The PDK used here is ASAP7 with modified .lib files: the timing, capacitance and power values were changed, while the .lef, .gds and wire RC files are unchanged. All results below are for the modified .lib, and differ from what the original PDK gives.

--- config.mk ---
export PLATFORM = asap7
export DESIGN_NAME = t10_uart_rx
export DESIGN_NICKNAME = d
export VERILOG_FILES = /design/src/rtl/t10_uart_rx.sv
export SDC_FILE = /design/constraint.sdc
export NUM_CORES = 1
export LEC_CHECK = 0
export BUFFER_PORTS_ARGS = -buffer_cell BUFx2_ASAP7_75t_R
export CAP_MARGIN = 30
export CORE_MARGIN = 1.2
export CORE_UTILIZATION = 60
export CORNER = TC
export DETAILED_ROUTE_END_ITERATION = 8
export HOLD_SLACK_MARGIN = 15.0
export PLACE_DENSITY = 0.8
export SLEW_MARGIN = 10
export SYNTH_ARGS = -nofsm -noshare
export SYNTH_HDL_FRONTEND = slang
export SYNTH_SLANG_ARGS = --single-unit
export TC_NLDM_LIB_FILES = /design/modified/asap7sc7p5t_AO_RVT_TT_nldm_211120.lib /design/modified/asap7sc7p5t_INVBUF_RVT_TT_nldm_220122.lib /design/modified/asap7sc7p5t_OA_RVT_TT_nldm_211120.lib /design/modified/asap7sc7p5t_SIMPLE_RVT_TT_nldm_211120.lib /design/modified/asap7sc7p5t_SEQ_RVT_TT_nldm_220123.lib
--- constraint.sdc ---
# times in ps, capacitances in fF
create_clock -name clk -period 414 [get_ports clk]
set_clock_uncertainty 20 [all_clocks]
set_input_delay 62.1 -clock clk [delete_from_list [all_inputs] [get_ports clk]]
set_output_delay 62.1 -clock clk [all_outputs]
set_load 1 [all_outputs]
--- src/rtl/t10_uart_rx.sv ---
// 8N1 UART receiver with 2-flop input synchronizer and mid-bit sampling; rx_ready one cycle after stop sample.
// No backpressure: each good frame overwrites rx_byte; a low stop bit pulses framing_err and waits for idle line.
module t10_uart_rx #(
  parameter int CLKS_PER_BIT = 1042
) (
  input  logic       clk,
  input  logic       nRst,
  input  logic       rx_serial,
  output logic [7:0] rx_byte,
  output logic       rx_ready,
  output logic       framing_err,
  output logic       busy
);

  localparam int CNT_W = $clog2(CLKS_PER_BIT);
  localparam int HALF  = CLKS_PER_BIT / 2;
  localparam logic [CNT_W-1:0] HALF_M1  = CNT_W'(HALF - 1);
  localparam logic [CNT_W-1:0] BIT_LAST = CNT_W'(CLKS_PER_BIT - 1);

  localparam logic [2:0] IDLE      = 3'd0;
  localparam logic [2:0] START     = 3'd1;
  localparam logic [2:0] DATA      = 3'd2;
  localparam logic [2:0] STOP      = 3'd3;
  localparam logic [2:0] WAIT_IDLE = 3'd4;

  logic [2:0]       state;
  logic [CNT_W-1:0] clk_cnt;
  logic [2:0]       bit_idx;
  logic [7:0]       shift;
  logic             rx_m;
  logic             rx_s;

  // Synchronizer resets to the idle-high line level so reset never looks like a start bit
  always_ff @(posedge clk or negedge nRst) begin
    if (!nRst) begin
      rx_m <= 1'b1;
      rx_s <= 1'b1;
    end else begin
      rx_m <= rx_serial;
      rx_s <= rx_m;
    end
  end

  always_ff @(posedge clk or negedge nRst) begin
    if (!nRst) begin
      state       <= IDLE;
      clk_cnt     <= '0;
      bit_idx     <= '0;
      shift       <= '0;
      rx_byte     <= '0;
      rx_ready    <= 1'b0;
      framing_err <= 1'b0;
    end else begin
      rx_ready    <= 1'b0;
      framing_err <= 1'b0;
      case (state)
        IDLE: begin
          clk_cnt <= '0;
          bit_idx <= '0;
          if (!rx_s) state <= START;
        end
        START: begin
          if (clk_cnt == HALF_M1) begin
            clk_cnt <= '0;
            state   <= rx_s ? IDLE : DATA;
          end else begin
            clk_cnt <= clk_cnt + 1'b1;
          end
        end
        DATA: begin
          if (clk_cnt == BIT_LAST) begin
            clk_cnt        <= '0;
            shift[bit_idx] <= rx_s;
            if (bit_idx == 3'd7) state <= STOP;
            else                 bit_idx <= bit_idx + 3'd1;
          end else begin
            clk_cnt <= clk_cnt + 1'b1;
          end
        end
        STOP: begin
          if (clk_cnt == BIT_LAST) begin
            clk_cnt <= '0;
            if (rx_s) begin
              rx_byte  <= shift;
              rx_ready <= 1'b1;
              state    <= IDLE;
            end else begin
              framing_err <= 1'b1;
              state       <= WAIT_IDLE;
            end
          end else begin
            clk_cnt <= clk_cnt + 1'b1;
          end
        end
        WAIT_IDLE: begin
          // A held-low line is not a new start bit; only a return high re-arms
          if (rx_s) state <= IDLE;
        end
        default: state <= IDLE;
      endcase
    end
  end

  assign busy = (state != IDLE);

endmodule

--- asap7_excerpts/config.mk ---
# From asap7/config.mk (excerpt)
# A value set with ?= is a default, which the design's own settings replace.
export DONT_USE_CELLS          = *x1p*_ASAP7* *xp*_ASAP7*
export DONT_USE_CELLS          += SDF* ICG*
export MIN_ROUTING_LAYER       ?= M2
export MIN_CLK_ROUTING_LAYER   ?= M4
export MAX_ROUTING_LAYER       ?= M7
--- asap7_excerpts/tech.lef ---
# From asap7/lef/asap7_tech_1x_201209.lef (excerpt)
LAYER M1
  TYPE ROUTING ;
  DIRECTION VERTICAL ;
  PITCH 0.036 ;
  WIDTH 0.018 ;
END M1
LAYER M2
  TYPE ROUTING ;
  DIRECTION HORIZONTAL ;
  WIDTH 0.018 ;
  PITCH 0.045 0.036 ;
END M2
LAYER M3
  TYPE ROUTING ;
  DIRECTION VERTICAL ;
  PITCH 0.036 ;
  WIDTH 0.018 ;
END M3
LAYER M4
  TYPE ROUTING ;
  DIRECTION HORIZONTAL ;
  PITCH 0.048 ;
  WIDTH 0.024 ;
END M4
LAYER M5
  TYPE ROUTING ;
  DIRECTION VERTICAL ;
  PITCH 0.048 ;
  WIDTH 0.024 ;
END M5
LAYER M6
  TYPE ROUTING ;
  DIRECTION HORIZONTAL ;
  PITCH 0.064 ;
  WIDTH 0.032 ;
END M6
LAYER M7
  TYPE ROUTING ;
  DIRECTION VERTICAL ;
  PITCH 0.064 ;
  WIDTH 0.032 ;
  TYPE ROUTING ;
  DIRECTION VERTICAL ;
END M7
# From asap7/lef/asap7sc7p5t_28_R_1x_220121a.lef (excerpt)
SITE asap7sc7p5t
  CLASS CORE ;
  SIZE 0.054 BY 0.270 ;
END asap7sc7p5t
--- asap7_excerpts/setRC.tcl ---
# From asap7/setRC.tcl (excerpt)
# Resistance in kohm and capacitance in fF, per um of wire. Final timing uses extracted values instead.
set_layer_rc -layer M2 -resistance 4.62311E-02 -capacitance 1.84542E-01
set_layer_rc -layer M3 -resistance 3.63251E-02 -capacitance 1.53955E-01
set_layer_rc -layer M4 -resistance 2.03083E-02 -capacitance 1.89434E-01
set_layer_rc -layer M5 -resistance 1.93005E-02 -capacitance 1.71593E-01
set_layer_rc -layer M6 -resistance 1.18619E-02 -capacitance 1.76146E-01
set_layer_rc -layer M7 -resistance 1.25311E-02 -capacitance 1.47030E-01
set_wire_rc -signal -resistance 3.23151E-02 -capacitance 1.73323E-01
set_wire_rc -clock -resistance 5.13971E-02 -capacitance 1.44549E-01
--- asap7_excerpts/modified/cells.lib ---
/* modified .lib (not the original values) */
/* Excerpt of the modified library that the flow read. It holds, for a selection of cell families,
   the type with the most total area after synthesis (run 1). It also covers part of the worst setup
   path after synthesis (run 1). Delay tables are given for some arcs of that path, cut to the rows
   and columns near its slews and loads. Of an arc's conditions, only those that set its delay on
   the path are kept. The other tables are samples, cut to their first index points. Units and
   nominal conditions, the same in each file, are given once. Other cells, attributes and tables are
   omitted. */
/* /design/modified/asap7sc7p5t_AO_RVT_TT_nldm_211120.lib (modified) */
library (asap7sc7p5t_AO_RVT_TT_nldm_211120) {
  delay_model : table_lookup;
  capacitive_load_unit (1,ff);
  leakage_power_unit : "1pW";
  time_unit : "1ps";
  voltage_unit : "1V";
  input_threshold_pct_fall : 50;
  input_threshold_pct_rise : 50;
  nom_voltage : 0.7;
  output_threshold_pct_fall : 50;
  output_threshold_pct_rise : 50;
  slew_lower_threshold_pct_fall : 10;
  slew_lower_threshold_pct_rise : 10;
  slew_upper_threshold_pct_fall : 90;
  slew_upper_threshold_pct_rise : 90;
  lu_table_template (delay_template_7x7_x1) {
    variable_1 : input_net_transition;
    variable_2 : total_output_net_capacitance;
  }
  power_lut_template (power_template_7x7_x1) {
    variable_1 : input_transition_time;
    variable_2 : total_output_net_capacitance;
  }
  cell (AOI21x1_ASAP7_75t_R) {
    area : 0.11664;
    leakage_power () {
      value : 219.639;
    }
    pin (Y) {
      direction : output;
      function : "(!A1 * !B) + (!A2 * !B)";
      max_capacitance : 23.04;
      timing () {
        related_pin : "A1";
        timing_sense : negative_unate;
        timing_type : combinational;
        cell_rise (delay_template_7x7_x1) {
          index_1 ("5, 10");
          index_2 ("0.36, 0.72");
          values ( \
            "7.97727, 9.46912", \
            "9.19492, 10.6726" \
          );
        }
      }
      internal_power () {
        related_pin : "B";
        when : "(!A1 * !A2)";
        rise_power (power_template_7x7_x1) {
          index_1 ("5, 10");
          index_2 ("0.36, 0.72");
          values ( \
            "0.431217, 0.437927", \
            "0.42145, 0.429796" \
          );
        }
      }
    }
    pin (A1) {
      direction : input;
      capacitance : 1.12365;
    }
    pin (A2) {
      direction : input;
      capacitance : 0.972922;
    }
    pin (B) {
      direction : input;
      capacitance : 1.14571;
    }
  }
}
/* /design/modified/asap7sc7p5t_INVBUF_RVT_TT_nldm_220122.lib (modified) */
library (asap7sc7p5t_INVBUF_RVT_TT_nldm_211120) {
  lu_table_template (delay_template_7x7_x1) {
    variable_1 : input_net_transition;
    variable_2 : total_output_net_capacitance;
  }
  cell (BUFx6f_ASAP7_75t_R) {
    area : 0.1458;
    leakage_power () {
      value : 454.292;
    }
    pin (Y) {
      direction : output;
      function : "A";
      max_capacitance : 184.32;
      timing () {
        related_pin : "A";
        timing_sense : positive_unate;
        timing_type : combinational;
        cell_rise (delay_template_7x7_x1) {
          index_1 ("5, 10");
          index_2 ("2.88, 5.76");
          values ( \
            "18.2142, 21.2169", \
            "20.3607, 23.3571" \
          );
        }
      }
    }
    pin (A) {
      direction : input;
      capacitance : 1.34721;
    }
  }
  cell (INVx1_ASAP7_75t_R) {
    area : 0.04374;
    leakage_power () {
      value : 84.9236;
    }
    pin (Y) {
      direction : output;
      function : "!A";
      max_capacitance : 46.08;
      timing () {
        related_pin : "A";
        timing_sense : negative_unate;
        timing_type : combinational;
        cell_rise (delay_template_7x7_x1) {
          index_1 ("5, 10");
          index_2 ("0.72, 1.44");
          values ( \
            "7.73601, 11.0222", \
            "9.74328, 13.0098" \
          );
        }
      }
    }
    pin (A) {
      direction : input;
      capacitance : 0.557935;
    }
  }
}
/* /design/modified/asap7sc7p5t_OA_RVT_TT_nldm_211120.lib (modified) */
library (asap7sc7p5t_OA_RVT_TT_nldm_211120) {
  lu_table_template (delay_template_7x7_x1) {
    variable_1 : input_net_transition;
    variable_2 : total_output_net_capacitance;
  }
  cell (OAI21x1_ASAP7_75t_R) {
    area : 0.11664;
    leakage_power () {
      value : 201.722;
    }
    pin (Y) {
      direction : output;
      function : "(!A1 * !A2) + (!B)";
      max_capacitance : 46.08;
      timing () {
        related_pin : "A1";
        timing_sense : negative_unate;
        timing_type : combinational;
        cell_rise (delay_template_7x7_x1) {
          index_1 ("5, 10, 20");
          index_2 ("0.72, 1.44, 2.88");
          values ( \
            "11.3648, 14.4995, 20.7209", \
            "13.0335, 16.1997, 22.4604", \
            "16.4947, 19.8253, 26.1077" \
          );
        }
      }
    }
    pin (A1) {
      direction : input;
      capacitance : 1.44612;
    }
    pin (A2) {
      direction : input;
      capacitance : 1.23825;
    }
    pin (B) {
      direction : input;
      capacitance : 1.6259;
    }
  }
}
/* /design/modified/asap7sc7p5t_SIMPLE_RVT_TT_nldm_211120.lib (modified) */
library (asap7sc7p5t_SIMPLE_RVT_TT_nldm_211120) {
  lu_table_template (delay_template_7x7_x1) {
    variable_1 : input_net_transition;
    variable_2 : total_output_net_capacitance;
  }
  power_lut_template (power_template_7x7_x1) {
    variable_1 : input_transition_time;
    variable_2 : total_output_net_capacitance;
  }
  cell (AND2x2_ASAP7_75t_R) {
    area : 0.08748;
    leakage_power () {
      value : 242.653;
    }
    pin (Y) {
      direction : output;
      function : "(A * B)";
      max_capacitance : 92.16;
      timing () {
        related_pin : "B";
        timing_sense : positive_unate;
        timing_type : combinational;
        cell_rise (delay_template_7x7_x1) {
          index_1 ("10, 20, 40");
          index_2 ("1.44, 2.88");
          values ( \
            "21.8837, 25.6333", \
            "25.0537, 28.7757", \
            "30.353, 34.166" \
          );
        }
      }
      internal_power () {
        related_pin : "B";
        rise_power (power_template_7x7_x1) {
          index_1 ("5, 10, 20");
          index_2 ("1.44, 2.88, 5.76");
          values ( \
            "0.23463, 0.245252, 0.256129", \
            "0.230098, 0.240604, 0.25173", \
            "0.221935, 0.228032, 0.237735" \
          );
        }
      }
    }
    pin (A) {
      direction : input;
      capacitance : 0.526825;
    }
    pin (B) {
      direction : input;
      capacitance : 0.573691;
    }
  }
  cell (NAND2x1_ASAP7_75t_R) {
    area : 0.08748;
    leakage_power () {
      value : 108.57;
    }
    pin (Y) {
      direction : output;
      function : "(!A) + (!B)";
      max_capacitance : 46.08;
      timing () {
        related_pin : "A";
        timing_sense : negative_unate;
        timing_type : combinational;
        cell_rise (delay_template_7x7_x1) {
          index_1 ("5, 10");
          index_2 ("0.72, 1.44, 2.88");
          values ( \
            "17.3298, 22.28, 31.9351", \
            "20.1945, 25.3072, 34.9301" \
          );
        }
      }
    }
    pin (A) {
      direction : input;
      capacitance : 0.960478;
    }
    pin (B) {
      direction : input;
      capacitance : 0.960621;
    }
  }
  cell (NOR2x1_ASAP7_75t_R) {
    area : 0.08748;
    leakage_power () {
      value : 100.117;
    }
    pin (Y) {
      direction : output;
      function : "(!A * !B)";
      max_capacitance : 46.08;
      timing () {
        related_pin : "A";
        timing_sense : negative_unate;
        timing_type : combinational;
        cell_rise (delay_template_7x7_x1) {
          index_1 ("5, 10");
          index_2 ("0.72, 1.44, 2.88");
          values ( \
            "13.9592, 18.179, 26.4922", \
            "16.2207, 20.4739, 28.8302" \
          );
        }
      }
    }
    pin (A) {
      direction : input;
      capacitance : 1.21165;
    }
    pin (B) {
      direction : input;
      capacitance : 1.23079;
    }
  }
  cell (OR2x2_ASAP7_75t_R) {
    area : 0.08748;
    pin (Y) {
      direction : output;
      function : "(A) + (B)";
      max_capacitance : 92.16;
      timing () {
        related_pin : "A";
        timing_sense : positive_unate;
        timing_type : combinational;
        cell_fall (delay_template_7x7_x1) {
          index_1 ("20, 40, 80");
          index_2 ("1.44, 2.88, 5.76");
          values ( \
            "28.6329, 32.2298, 38.2005", \
            "33.5127, 37.14, 43.1763", \
            "40.664, 44.5056, 50.7196" \
          );
        }
      }
    }
    pin (A) {
      direction : input;
      capacitance : 0.481381;
    }
    pin (B) {
      direction : input;
      capacitance : 0.494726;
    }
  }
  cell (OR3x1_ASAP7_75t_R) {
    area : 0.08748;
    leakage_power () {
      value : 200.537;
    }
    pin (Y) {
      direction : output;
      function : "(A) + (B) + (C)";
      max_capacitance : 46.08;
    }
    pin (A) {
      direction : input;
      capacitance : 0.561934;
    }
    pin (B) {
      direction : input;
      capacitance : 0.525409;
    }
    pin (C) {
      direction : input;
      capacitance : 0.525681;
    }
  }
  cell (OR4x1_ASAP7_75t_R) {
    area : 0.10206;
    pin (Y) {
      direction : output;
      function : "(A) + (B) + (C) + (D)";
      max_capacitance : 46.08;
      timing () {
        related_pin : "D";
        timing_sense : positive_unate;
        timing_type : combinational;
        cell_fall (delay_template_7x7_x1) {
          index_1 ("10, 20, 40");
          index_2 ("2.88, 5.76");
          values ( \
            "50.7577, 62.3627", \
            "52.7366, 64.3341", \
            "56.2718, 67.8658" \
          );
        }
      }
    }
    pin (A) {
      direction : input;
      capacitance : 0.566366;
    }
    pin (B) {
      direction : input;
      capacitance : 0.524262;
    }
    pin (C) {
      direction : input;
      capacitance : 0.520388;
    }
    pin (D) {
      direction : input;
      capacitance : 0.53887;
    }
  }
  cell (OR5x2_ASAP7_75t_R) {
    area : 0.13122;
    pin (Y) {
      direction : output;
      function : "(A) + (B) + (C) + (D) + (E)";
      max_capacitance : 92.16;
      timing () {
        related_pin : "E";
        timing_sense : positive_unate;
        timing_type : combinational;
        cell_fall (delay_template_7x7_x1) {
          index_1 ("5, 10, 20");
          index_2 ("2.88, 5.76");
          values ( \
            "63.9261, 72.4789", \
            "65.1359, 73.6842", \
            "67.1431, 75.6585" \
          );
        }
      }
    }
    pin (A) {
      direction : input;
      capacitance : 0.49125;
    }
    pin (B) {
      direction : input;
      capacitance : 0.446004;
    }
    pin (C) {
      direction : input;
      capacitance : 0.444252;
    }
    pin (D) {
      direction : input;
      capacitance : 0.445694;
    }
    pin (E) {
      direction : input;
      capacitance : 0.480883;
    }
  }
  cell (TIEHIx1_ASAP7_75t_R) {
    area : 0.04374;
    leakage_power () {
      value : 1.86765;
    }
    pin (H) {
      direction : output;
      function : "1";
    }
  }
  cell (XOR2x2_ASAP7_75t_R) {
    area : 0.16038;
    leakage_power () {
      value : 291.94;
    }
    pin (Y) {
      direction : output;
      function : "(A * !B) + (!A * B)";
      max_capacitance : 92.16;
      timing () {
        related_pin : "B";
        timing_sense : negative_unate;
        timing_type : combinational;
        when : "A";
        cell_rise (delay_template_7x7_x1) {
          index_1 ("20, 40");
          index_2 ("1.44, 2.88");
          values ( \
            "51.3256, 56.4801", \
            "59.3174, 64.5614" \
          );
        }
      }
    }
    pin (A) {
      direction : input;
      capacitance : 1.05896;
    }
    pin (B) {
      direction : input;
      capacitance : 1.11784;
    }
  }
}
/* /design/modified/asap7sc7p5t_SEQ_RVT_TT_nldm_220123.lib (modified) */
library (asap7sc7p5t_SEQ_RVT_TT_nldm_220123) {
  lu_table_template (delay_template_7x7) {
    variable_1 : input_net_transition;
    variable_2 : total_output_net_capacitance;
  }
  power_lut_template (passive_power_template_7x1) {
    variable_1 : input_transition_time;
  }
  cell (DFFASRHQNx1_ASAP7_75t_R) {
    area : 0.37908;
    leakage_power () {
      value : 360.694;
    }
    pin (QN) {
      direction : output;
      function : "IQN";
      max_capacitance : 46.08;
      timing () {
        related_pin : "CLK";
        timing_sense : non_unate;
        timing_type : rising_edge;
        cell_fall (delay_template_7x7) {
          index_1 ("5, 10");
          index_2 ("1.44, 2.88, 5.76");
          values ( \
            "94.1755, 108.89, 130.645", \
            "96.9698, 111.692, 133.447" \
          );
        }
      }
    }
    pin (CLK) {
      direction : input;
      capacitance : 0.499931;
      internal_power () {
        when : "(!D * !RESETN * !SETN * !QN)";
        rise_power (passive_power_template_7x1) {
          index_1 ("5, 10, 20");
          values ( \
            "0.320417, 0.31693, 0.311074" \
          );
        }
      }
    }
    pin (D) {
      direction : input;
      capacitance : 0.606613;
    }
    pin (RESETN) {
      direction : input;
      capacitance : 0.798973;
    }
    pin (SETN) {
      direction : input;
      capacitance : 1.16581;
    }
    ff (IQN,IQNN) {
      clear : "!SETN";
      clocked_on : "CLK";
      next_state : "!D";
      preset : "!RESETN";
    }
  }
}
(results with the modified .lib)
* After elaboration in Yosys (flattened, before gate mapping)
Cells that the tools add are included. Widths: inputs -> output; s select.
Operators by class: add/sub/neg operators 2, multipliers 0, div/mod/pow operators 0, order comparisons 2, eq/ne operators 14, shifts and indexed selects 0, mux-type cells 24, bitwise gates (word level) 0, reductions and logical operators 10
Operators by type and width (number):
- $pmux 11 s3 | 1
- $mux 3 | 9
- $mux 11 | 2
- $pmux 3 s5 | 1
- $ne 2x2->1 const B | 7
- $add 11x1->11 const B | 1
- $eq 11x10->1 const B | 1
- $eq 11x11->1 const B | 1
- $bwmux 8 | 1
- $mux 1 | 7
- $eq 3x2->1 const B | 2
- $eq 3x3->1 const B | 2
- $pmux 3 s2 | 1
- $reduce_and 3->1 | 2
- $reduce_and 6->1 | 1
- $reduce_bool 3->1 | 2
- $lt 3x4->1 const B | 1
- $add 3x1->3 const B | 1
- $demux 1 s3 | 1
- $eq 3x1->1 const B | 1
- $ge 3x1->1 const B | 1
- $logic_not 3->1 | 1
- $mux 2 | 1
- $reduce_and 2->1 | 1
- 3 further kinds | 3
Word-level totals: flip-flop bits (word level) 37, latch bits 0, bits in writable memories 0, memory bits (read-only) 0, output and inout port bits 11, word-level logic and storage cells 61, memories 0

* Logic depth before layout (Yosys ltp)
Gate-level depths: netlist (run 1).
depth after elaboration 5, depth in mapped cells 7, mapped depth without buffers 5

* Least setup slack after synthesis (run 1)
No wires, ideal clock.
path type register -> register, start point reg clk_cnt[1], end point reg clk_cnt[8], setup time 30.5 ps, arrival time 339.4 ps, data required time 363.5 ps, slack 24.1 ps, stages on the path, launching flop included 6, buffers on the path 0, cell sequence DFFASRHQNx1 > OR2x2 > OR5x2 > OR4x1 > XOR2x2 > AND2x2
Between the ends: longest elaborated chain between the ends 3
RTL lines:
- from (decl) | RTL line 27 | logic [CNT_W-1:0] clk_cnt;
- from (signal assigned) | RTL line 67 | clk_cnt <= clk_cnt + 1'b1;
- from (signal assigned) | RTL line 77 | clk_cnt <= clk_cnt + 1'b1;
- from (signal assigned) | RTL line 92 | clk_cnt <= clk_cnt + 1'b1;
- $add 11x1->11, or another cell as far along | RTL line 67, 77, 92
- $mux 11, on equally long branches | RTL line 63, 71, 81
- $pmux 11 s3 * | RTL line 56 | case (state)
Mark *: on every way between the ends. The rest lies on a longest branch, timed or not. A chain may end at the register's enable or synchronous reset.

* Worst setup path after layout (run 1)
start point reg state[0], end point out busy
Between the ends: longest elaborated chain between the ends 1
RTL lines:
- from (decl) | RTL line 26 | logic [2:0] state;
- from (signal assigned) | RTL line 65 | state <= rx_s ? IDLE : DATA;
- $reduce_bool 3->1 | RTL line 104 | assign busy = (state != IDLE);
- to (decl) | RTL line 12 | output logic busy
Every way passes these cells.

* Cells and area after synthesis (run 1), for the excerpt's cell types
Cells by type:
- DFFASRHQNx1 | number 37, area 14.026 um2
- AND2x2 | number 20, area 1.750 um2
- AOI21x1 | number 10, area 1.166 um2
- OR3x1 | number 13, area 1.137 um2
- NAND2x1 | number 12, area 1.050 um2
- OAI21x1 | number 9, area 1.050 um2
- INVx1 | number 21, area 0.919 um2
- BUFx6f | number 3, area 0.437 um2
- OR2x2 | number 5, area 0.437 um2
- OR4x1 | number 4, area 0.408 um2
- XOR2x2 | number 2, area 0.321 um2
- NOR2x1 | number 3, area 0.262 um2
- OR5x2 | number 1, area 0.131 um2
- TIEHIx1 | number 1, area 0.044 um2
- other types (19) | number 54, area 5.788 um2
- total | number 195, area 28.927 um2

* Cell delays on the worst setup path before layout (run 1)
No wires, ideal clock.
Launch: path type register -> register, clock arrival at the launching flip-flop 0.0 ps
Arc by arc:
- DFFASRHQNx1 | arc CLK->QN, edges rise->fall, slew at the input 0.0 ps, fanout 4, load 3.15 fF, cell delay 108.1 ps, output arrival 108.1 ps
- OR2x2 | arc A->Y, edges fall->fall, slew at the input 64.6 ps, fanout 2, load 1.03 fF, cell delay 36.8 ps, output arrival 144.9 ps
- OR5x2 | arc E->Y, edges fall->fall, slew at the input 11.8 ps, fanout 5, load 3.11 fF, cell delay 66.2 ps, output arrival 211.1 ps
- OR4x1 | arc D->Y, edges fall->fall, slew at the input 28.3 ps, fanout 3, load 2.94 fF, cell delay 54.4 ps, output arrival 265.5 ps
- XOR2x2 | arc B->Y, edges fall->rise, slew at the input 31.8 ps, fanout 1, load 0.57 fF, cell delay 52.9 ps, output arrival 318.4 ps
- AND2x2 | arc B->Y, edges rise->rise, slew at the input 13.9 ps, fanout 1, load 0.61 fF, cell delay 20.9 ps, output arrival 339.4 ps
At the end point: arrival time 339.4 ps, data required time 363.5 ps, slack 24.1 ps

(results with the modified .lib)
==> results.json, run 1 <==
{
  "status": "finished clean",
  "synth-seq-cells": 37,
  "fillerInstances": 243,
  "reg2reg_setup_slack_ps": 16,
  "die_x_um": 9.34,
  "rr_worst_depth": 5,
  "vdd_drop_max_mv": 1.11,
  "synth-main-ff-cell": "DFFASRHQNx1",
  "path_class": "register to output port",
  "final-seq-area_um2": 14.0,
  "finalCriticalPeriod_ps": 399,
  "io_buffers": 13,
  "syn2layout_area_growth_pct": 19.0,
  "first_pass_iters": 4,
  "r2r_end": "clk_cnt[8]",
  "root_buffer": "BUFx2",
  "setup_viol": 0,
  "dp_hpwl_um": 336,
  "cts_tree": "built",
  "gp_congestion": 0.528,
  "setup_tns_ps": 0,
  "postLayoutCellArea_um2": 34.4,
  "finalPower_uw": 130,
  "fp.dieH_um": 9.34,
  "synth_area_um2": 28.9,
  "cp_max_fo": 6,
  "avgRoutedWirePerCell_um": 1.42,
  "min_from": "rx_serial",
  "tightest_slew_ps": 111,
  "power.leakage_uw": 0.0416,
  "drive_above_1_share_pct": 32.0,
  "cts_made_buffers": 5,
  "nets": 268,
  "slew-limit-headroom_pct": 65.5,
  "rsz0062_at_grt": "false",
  "grt_max_degree": 20,
  "r2r_start": "clk_cnt[2]",
  "grt_pass1_wl_um": 774,
  "max_freq_ghz": 2.50,
  "via_per_inst": 6.14,
  "critPathArrivalTime_ps": 317,
  "initial_core_util_pct": 62.5,
  "synth_largest_area_cell": "DFFASRHQNx1",
  "crit_path_start_kind": "register",
  "core_um2": 46.3,
  "synth_common_cells": "DFFASRHQNx1 (37), INVx1 (21), AND2x2 (20)",
  "rows": 25,
  "cts_setup_buffers": 0,
  "io_pins": 14,
  "ant_nets": 0,
  "htree_levels": 2,
  "wl_um": 450,
  "ys_seq_area_share_pct": 48.5,
  "multi_input_area_um2": 13.1,
  "syn-mean-instance-area_um2": 0.148,
  "ctsResizeCount": 0,
  "hold_path_depth": 4,
  "cts_sinks": 37,
  "synth_area_leaders": "DFFASRHQNx1 (48%), AND2x2 (6.0%), AND3x1 (4.5%)",
  "critPathCaptureType": "output port",
  "instances_no_fill": 316,
  "synth.distinct_cells": 33,
  "dpl.cell_count": 301,
  "clkLatencyLatePin_ps": 69,
  "drcViolationCount": 0,
  "yosysWarnings": 1,
  "hold_end": "rx_m",
  "slew_viol_final": 0,
  "die_area_um2": 87.3,
  "critPathRequiredTime_ps": 332,
  "synth_top_area_share_pct": 48.5,
  "antenna-diode-count": 0,
  "cap_violations": 0,
  "vias": 1940,
  "finalHoldViolCount": 0,
  "min_path_type": "primary input to register",
  "syn_inst": 195,
  "clkTransAtPathRegs_ps": 43,
  "dr.first_iter.drc_count": 33,
  "power_density_nw_per_um2": 3790,
  "clk_path_buf_depth": 2,
  "grt_use_total_pct": 6.92,
  "yosysMostFrequentCell": "DFFASRHQNx1",
  "post_dp_cell_area_um2": 33.4,
  "grt-ovfl-total": 0,
  "grt_pass1_vias": 1746,
  "finalCritPeriodShare_pct": 96.5,
  "async_reset_ff_share_pct": 100
}
==> logic make-up (layout without fill, tap and decap cells) <==
logic type,after synthesis,count (layout),synth area share (%)
AO/OA/AOI/OAI,32,32,12.6
buffers and inverters,29,64,6.10
other,1,37,0.151
flip-flops,37,37,48.5
XOR/XNOR,3,3,1.66
AND/OR/NAND/NOR,93,93,31.0
==> how the worst max path moves through the flow <==
stage | slack [ps] | cells after the start | startpoint | end
floorplan | 24 | 5 | clk_cnt[1] | clk_cnt[8]
global placement | 31 | 5 | clk_cnt[2] | clk_cnt[8]
detailed placement | 27 | 5 | clk_cnt[2] | clk_cnt[8]
CTS | 13 | 4 | state[0] | busy
global route | 5 | 4 | state[0] | busy
finish | 15 | 4 | state[0] | busy
==> critical path: stages, from the launching register on <==
cell and delay (ps):
DFFASRHQNx1 127, BUFx3 44, AND3x1 33, INVx1 16, BUFx2 28
==> flip-flops by register name (all words and copies together), names as in the netlist <==
name,flops
framing_err,1
rx_ready,1
shift,8
state,3
rx_m,1
rx_byte,8
rx_s,1
clk_cnt,11
bit_idx,3
==> routing by layer <==
metal,up-vias,part of all wire [%],wire length [um],global-route usage (%)
M6,0,0,0,0
M1,760,-,-,-
M2,1064,39,175,15.6
M4,12,7.8,35,2.10
M3,104,50,227,13.7
M5,0,2.2,10,2.43
M7,-,0,0,0
==> report_power, final <==
group          switching, uW  leakage [uW]  internal (uW)
registers              0.321       0.00684           72.6
logic                   5.54        0.0343           1.76
clock network           34.4      0.000506           15.7
==> layout by cell type (no fill, tap or decap), types with 2 or more instances in the layout <==
cell / synthesis / routed
TIEHIx1: 1 / 37
OR4x1: 4 / 4
XOR2x2: 2 / 2
BUFx2: 1 / 25
OR2x2: 5 / 5
OR3x1: 13 / 13
AND4x1: 4 / 4
AND2x4: 6 / 6
NOR2x1: 3 / 3
OR5x1: 4 / 4
AND2x2: 20 / 20
AND3x1: 15 / 15
OA21x2: 4 / 4
AO21x1: 5 / 5
NAND2x1: 12 / 12
INVx1: 21 / 24
DFFASRHQNx1: 37 / 37
AOI21x1: 10 / 10
OAI21x1: 9 / 9
OR3x2: 2 / 2
BUFx3: 3 / 13
==> timing repair <==
item                                   4_1_cts  5_1_grt
hold buffers                                 6        1
endpoints found under the hold margin       19        9
setup endpoints to repair                    0        0
==> stage by stage <==
step                util (%)  setup WS [ps]  hold slack (ps)
global placement        72.2           30.5             45.9
detailed placement      72.2           26.6             45.9
CTS                     74.2           13.1             15.1
global route            74.4           4.74             17.9
finish                  74.4           14.6             21.9
floorplan                  -           24.1            -1.10
==> area by class of cell <==
class                      count  area share, %
tap                           50           4.24
inverter                      22           2.88
clock inverter                 3          0.381
timing repair buffer          34           7.96
clock buffer                   5           1.06
sequential                    37           40.7
tie                           37           4.70
multi-input combinational    128           38.0
Note: power is estimated with default switching activity, not from simulation.
==> run 2, diff against run 1 <==
--- a/config.mk
+++ b/config.mk
@@ -8,11 +8,11 @@
 export BUFFER_PORTS_ARGS = -buffer_cell BUFx2_ASAP7_75t_R
 export CAP_MARGIN = 30
 export CORE_MARGIN = 1.2
-export CORE_UTILIZATION = 60
+export CORE_UTILIZATION = 45
 export CORNER = TC
 export DETAILED_ROUTE_END_ITERATION = 8
 export HOLD_SLACK_MARGIN = 15.0
-export PLACE_DENSITY = 0.8
+export PLACE_DENSITY = 0.63
 export SLEW_MARGIN = 10
 export SYNTH_ARGS = -nofsm -noshare
 export SYNTH_HDL_FRONTEND = slang
(results with the modified .lib)
==> results.json, run 2 (synthesis gave the netlist of run 1 again) <==
{
  "min_from": "rx_serial",
  "rsz0062_at_grt": "false",
  "avgRoutedWirePerCell_um": 1.55,
  "critPathArrivalTime_ps": 431,
  "slew-limit-headroom_pct": 54.5,
  "htree_levels": 2,
  "via_per_inst": 6.13,
  "core_um2": 62.2,
  "ant_nets": 0,
  "hold_end": "rx_m",
  "clkLatencyLatePin_ps": 71,
  "top_regs": "clk_cnt: 11 flops, rx_byte: 8 flops, shift: 8 flops",
  "rows": 29,
  "clkTransAtPathRegs_ps": 48,
  "root_buffer": "BUFx2",
  "grt_pass1_vias": 1862,
  "reg2reg_setup_slack_ps": 12,
  "dp_hpwl_um": 364,
  "max_freq_ghz": 2.49,
  "wl_um": 506,
  "grt-ovfl-total": 0,
  "hold_path_depth": 4,
  "critPathRequiredTime_ps": 443,
  "regMostFlops": "clk_cnt",
  "cap_violations": 0,
  "wl_m3_um": 257,
  "finalCriticalPeriod_ps": 402,
  "grt_max_degree": 26,
  "antenna-diode-count": 0,
  "finalCritPeriodShare_pct": 97.1,
  "ctsResizeCount": 0,
  "gp_congestion": 0.534,
  "dr.first_iter.drc_count": 50,
  "critPathCaptureType": "register",
  "initial_core_util_pct": 46.5,
  "syn2layout_area_growth_pct": 21.5,
  "largest_reg_flops": 11,
  "cts_tree": "built",
  "cts_made_buffers": 5,
  "r2r_end": "clk_cnt[8]",
  "drcViolationCount": 0,
  "nets": 271,
  "vias": 2006,
  "dr_wl_m4_um": 32,
  "finalHoldViolCount": 0,
  "tightest_slew_ps": 146,
  "r2r_start": "clk_cnt[2]",
  "grt_use_total_pct": 6.06,
  "path_class": "register to register",
  "min_path_type": "primary input to register",
  "io_pins": 14,
  "clk_path_buf_depth": 2,
  "io_buffers": 13,
  "setup_tns_ps": 0,
  "die_x_um": 10.4,
  "crit_path_start_kind": "register",
  "first_pass_iters": 3,
  "fp.dieH_um": 10.4,
  "layout_common_cells": "DFFASRHQNx1 (37), TIEHIx1 (37), BUFx2 (26)",
  "die_area_um2": 109,
  "timing.hold.ws_ps": 18.2,
  "grt_pass1_wl_um": 853,
  "cts_sinks": 37,
  "cp_max_fo": 5,
  "power_density_nw_per_um2": 4350,
  "vdd_drop_max_mv": 1.44,
  "status": "finished clean",
  "wl_m2_um": 207,
  "rr_worst_depth": 5,
  "drive_above_1_share_pct": 33.8,
  "setup_viol": 0,
  "slew_viol_final": 0,
  "power.leakage_uw": 0.0425,
  "timing.critical_path.from": "clk_cnt[2]"
}
[run 2: timing repair]
action | in CTS | in global routing
setup buffers | 0 | 1
setup endpoints to repair | 0 | 1
hold buffers | 8 | 0
endpoints found under the hold margin | 28 | 0
[run 2: area by class of cell]
class | count | area (um^2)
fill | 343 | 27.0
sequential | 37 | 14.0
multi-input combinational | 128 | 13.1
timing repair buffer | 37 | 2.93
tap | 58 | 1.69
tie | 37 | 1.62
inverter | 22 | 0.991
clock buffer | 7 | 0.714
clock inverter | 1 | 0.0729
[run 2: how the worst max path moves through the flow]
stage,slack (ps),depth (start not counted),endpoint
global route,5,5,clk_cnt[8]
CTS,4,4,busy
floorplan,24,5,clk_cnt[8]
detailed placement,25,5,clk_cnt[8]
global placement,29,5,clk_cnt[10]
finish,12,5,clk_cnt[8]
[run 2: metrics by stage]
stage               std cells  util, %  area, um^2  power (uW)  worst slack (ps)
floorplan                 231        -        30.5        79.0              24.1
CTS                       326     56.4        35.1         153              4.25
finish                    327     56.5        35.1         153              12.0
detailed placement        310     54.2        33.7        82.0              25.2
global route              327     56.5        35.1         157              4.76
global placement          310     54.2        33.7        82.0              28.8
[run 2: worst max-delay path, stage by stage (launching register included)]
cell and delay, ps:
DFFASRHQNx1 123, OR2x2 38, OR5x2 68, OR4x1 56
XOR2x2 54, AND2x2 21
[run 2: where the power goes]
part | internal [uW] | total [uW] | switching (uW)
registers | 72.6 | 72.9 | 0.356
logic | 1.90 | 7.70 | 5.77
clock network | 34.2 | 72.1 | 37.9
[run 2: metal layers]
| metal | global-route usage (%) | vias up | share of wire [%] |
|---|---|---|---|
| M1 | - | 766 | - |
| M2 | 13.6 | 1135 | 41 |
| M3 | 12.5 | 92 | 51 |
| M4 | 1.43 | 13 | 6.3 |
| M5 | 1.95 | 0 | 1.8 |
| M6 | 0 | 0 | 0 |
| M7 | 0 | - | 0 |
==> run 3, diff against run 2 <==
--- a/config.mk
+++ b/config.mk
@@ -7,12 +7,13 @@
 export LEC_CHECK = 0
 export BUFFER_PORTS_ARGS = -buffer_cell BUFx2_ASAP7_75t_R
 export CAP_MARGIN = 30
+export CORE_ASPECT_RATIO = 0.9
 export CORE_MARGIN = 1.2
-export CORE_UTILIZATION = 45
+export CORE_UTILIZATION = 55
 export CORNER = TC
 export DETAILED_ROUTE_END_ITERATION = 8
-export HOLD_SLACK_MARGIN = 15.0
-export PLACE_DENSITY = 0.63
+export HOLD_SLACK_MARGIN = 2.0
+export PLACE_DENSITY = 0.74
 export SLEW_MARGIN = 10
 export SYNTH_ARGS = -nofsm -noshare
 export SYNTH_HDL_FRONTEND = slang
(results with the modified .lib)
==> results.json, run 3 (synthesis gave the netlist of run 1 again) <==
{
  "status": "finished clean",
  "cts_tree": "built",
  "clkTransAtPathRegs_ps": 44,
  "multi_input_area_um2": 13.1,
  "grt_pass1_vias": 1785,
  "instances_no_fill": 318,
  "slew-limit-headroom_pct": 66.0,
  "initial_core_util_pct": 59.0,
  "tightest_slew_ps": 109,
  "regMostFlops": "clk_cnt",
  "min_path_type": "primary input to async pin",
  "dr.first_iter.drc_count": 23,
  "dp_worst_setup_slack_ps": 18.3,
  "cp_max_fo": 5,
  "max_freq_ghz": 2.49,
  "setup_tns_ps": 0,
  "die_x_um": 10.0,
  "cts_sinks": 37,
  "cts_made_buffers": 5,
  "dp_hpwl_um": 358,
  "grt_max_degree": 19,
  "post-route-util_pct": 71.3,
  "nets": 272,
  "vdd_drop_max_mv": 1.16,
  "first_pass_iters": 4,
  "core_um2": 49.0,
  "ctsResizeCount": 0,
  "avgRoutedWirePerCell_um": 1.56,
  "grt_use_total_pct": 6.81,
  "timing.hold.ws_ps": 9.85,
  "gp_congestion": 0.510,
  "io_buffers": 13,
  "clk_path_buf_depth": 2,
  "fillerInstances": 269,
  "die_area_um2": 93.2,
  "dpl.cell_count": 300,
  "drive_above_1_share_pct": 34.1,
  "worst_slack_ps": 11.7,
  "power.leakage_uw": 0.0428,
  "ant_nets": 0,
  "path_class": "register to register",
  "vias": 1956,
  "wl_um": 495,
  "grt-ovfl-total": 0,
  "drcViolationCount": 0,
  "cap_violations": 0,
  "finalCriticalPeriod_ps": 402,
  "rows": 24,
  "critPathRequiredTime_ps": 442,
  "finalCritPeriodShare_pct": 97.2,
  "via_per_inst": 6.15,
  "grt_pass1_wl_um": 822,
  "syn2layout_area_growth_pct": 20.8,
  "io_pins": 14,
  "fp.dieH_um": 9.28,
  "critPathArrivalTime_ps": 430,
  "setup_viol": 0,
  "final-seq-area_um2": 14.0,
  "finalHoldViolCount": 0,
  "clkLatencyLatePin_ps": 69,
  "largest_reg_flops": 11,
  "rsz0062_at_grt": "false",
  "antenna-diode-count": 0,
  "slew_viol_final": 0,
  "layout_common_cells": "DFFASRHQNx1 (37), TIEHIx1 (37), BUFx2 (25)",
  "htree_levels": 2,
  "power_density_nw_per_um2": 4340,
  "critPathCaptureType": "register",
  "crit_path_start_kind": "register",
  "root_buffer": "BUFx2",
  "top_regs": "clk_cnt: 11 flops, rx_byte: 8 flops, shift: 8 flops"
}
run 3: cell count changes in the layout (fill, tap and decap cells not counted), sizes merged:
cell	before	now
BUF	44	45
run 3: power by group:
group          leakage, uW  switching [uW]  total [uW]  internal, uW
clock network      0.00104            37.1        71.3          34.2
logic               0.0350            5.71        7.51          1.76
registers          0.00684           0.346        72.9          72.6
total               0.0428            43.1         152           109
run 3: repair_timing:
item / 4_1_cts / 5_1_grt
hold buffers: 7 / 0
endpoints found under the setup margin: 0 / 4
hold endpoints to repair: 21 / 0
setup buffers: 0 / 3
run 3: path summary, 6_finish.rpt:
kind                         endpoint  startpoint  slack (ps)  cells after the start
setup / recovery           clk_cnt[8]  clk_cnt[2]          12                      5
hold / removal                   rx_m        nRst          10                      4
setup reg to reg           clk_cnt[8]  clk_cnt[2]          12                      5
hold reg to reg                  rx_s        rx_m          54                      1
max in group asynchronous    state[2]        nRst         272                      5
min in group clk                 rx_m   rx_serial          21                      4
run 3: stage by stage:
| step | cell area (um^2) | power, uW |
|---|---|---|
| after floorplan | 30.5 | 79.0 |
| after global placement | 33.4 | 82.0 |
| after detailed placement | 33.4 | 82.0 |
| after CTS | 34.7 | 152 |
| after global routing | 34.9 | 156 |
| final | 34.9 | 152 |
run 3: cell type report:
type,count,share of cell area [%]
Tap cell,48,4.01
Multi-Input combinational cell,128,37.5
Tie cell,37,4.63
Clock inverter,1,0.209
Sequential cell,37,40.1
Timing Repair Buffer,38,8.68
Clock buffer,7,2.04
Inverter,22,2.84
run 3: critical path, cell delays in order (launching register included):
cell and delay, ps:
DFFASRHQNx1 123, OR2x2 38, OR5x2 68, OR4x1 56
XOR2x2 54, AND2x2 21
run 3: layer usage:
layer / vias up / wire length, um / track usage [%]
M1: 768 / - / -
M7: - / 0 / 0
M3: 96 / 254 / 14.0
M5: 0 / 9 / 1.88
M4: 13 / 48 / 2.07
M2: 1079 / 182 / 15.2
M6: 0 / 0 / 0
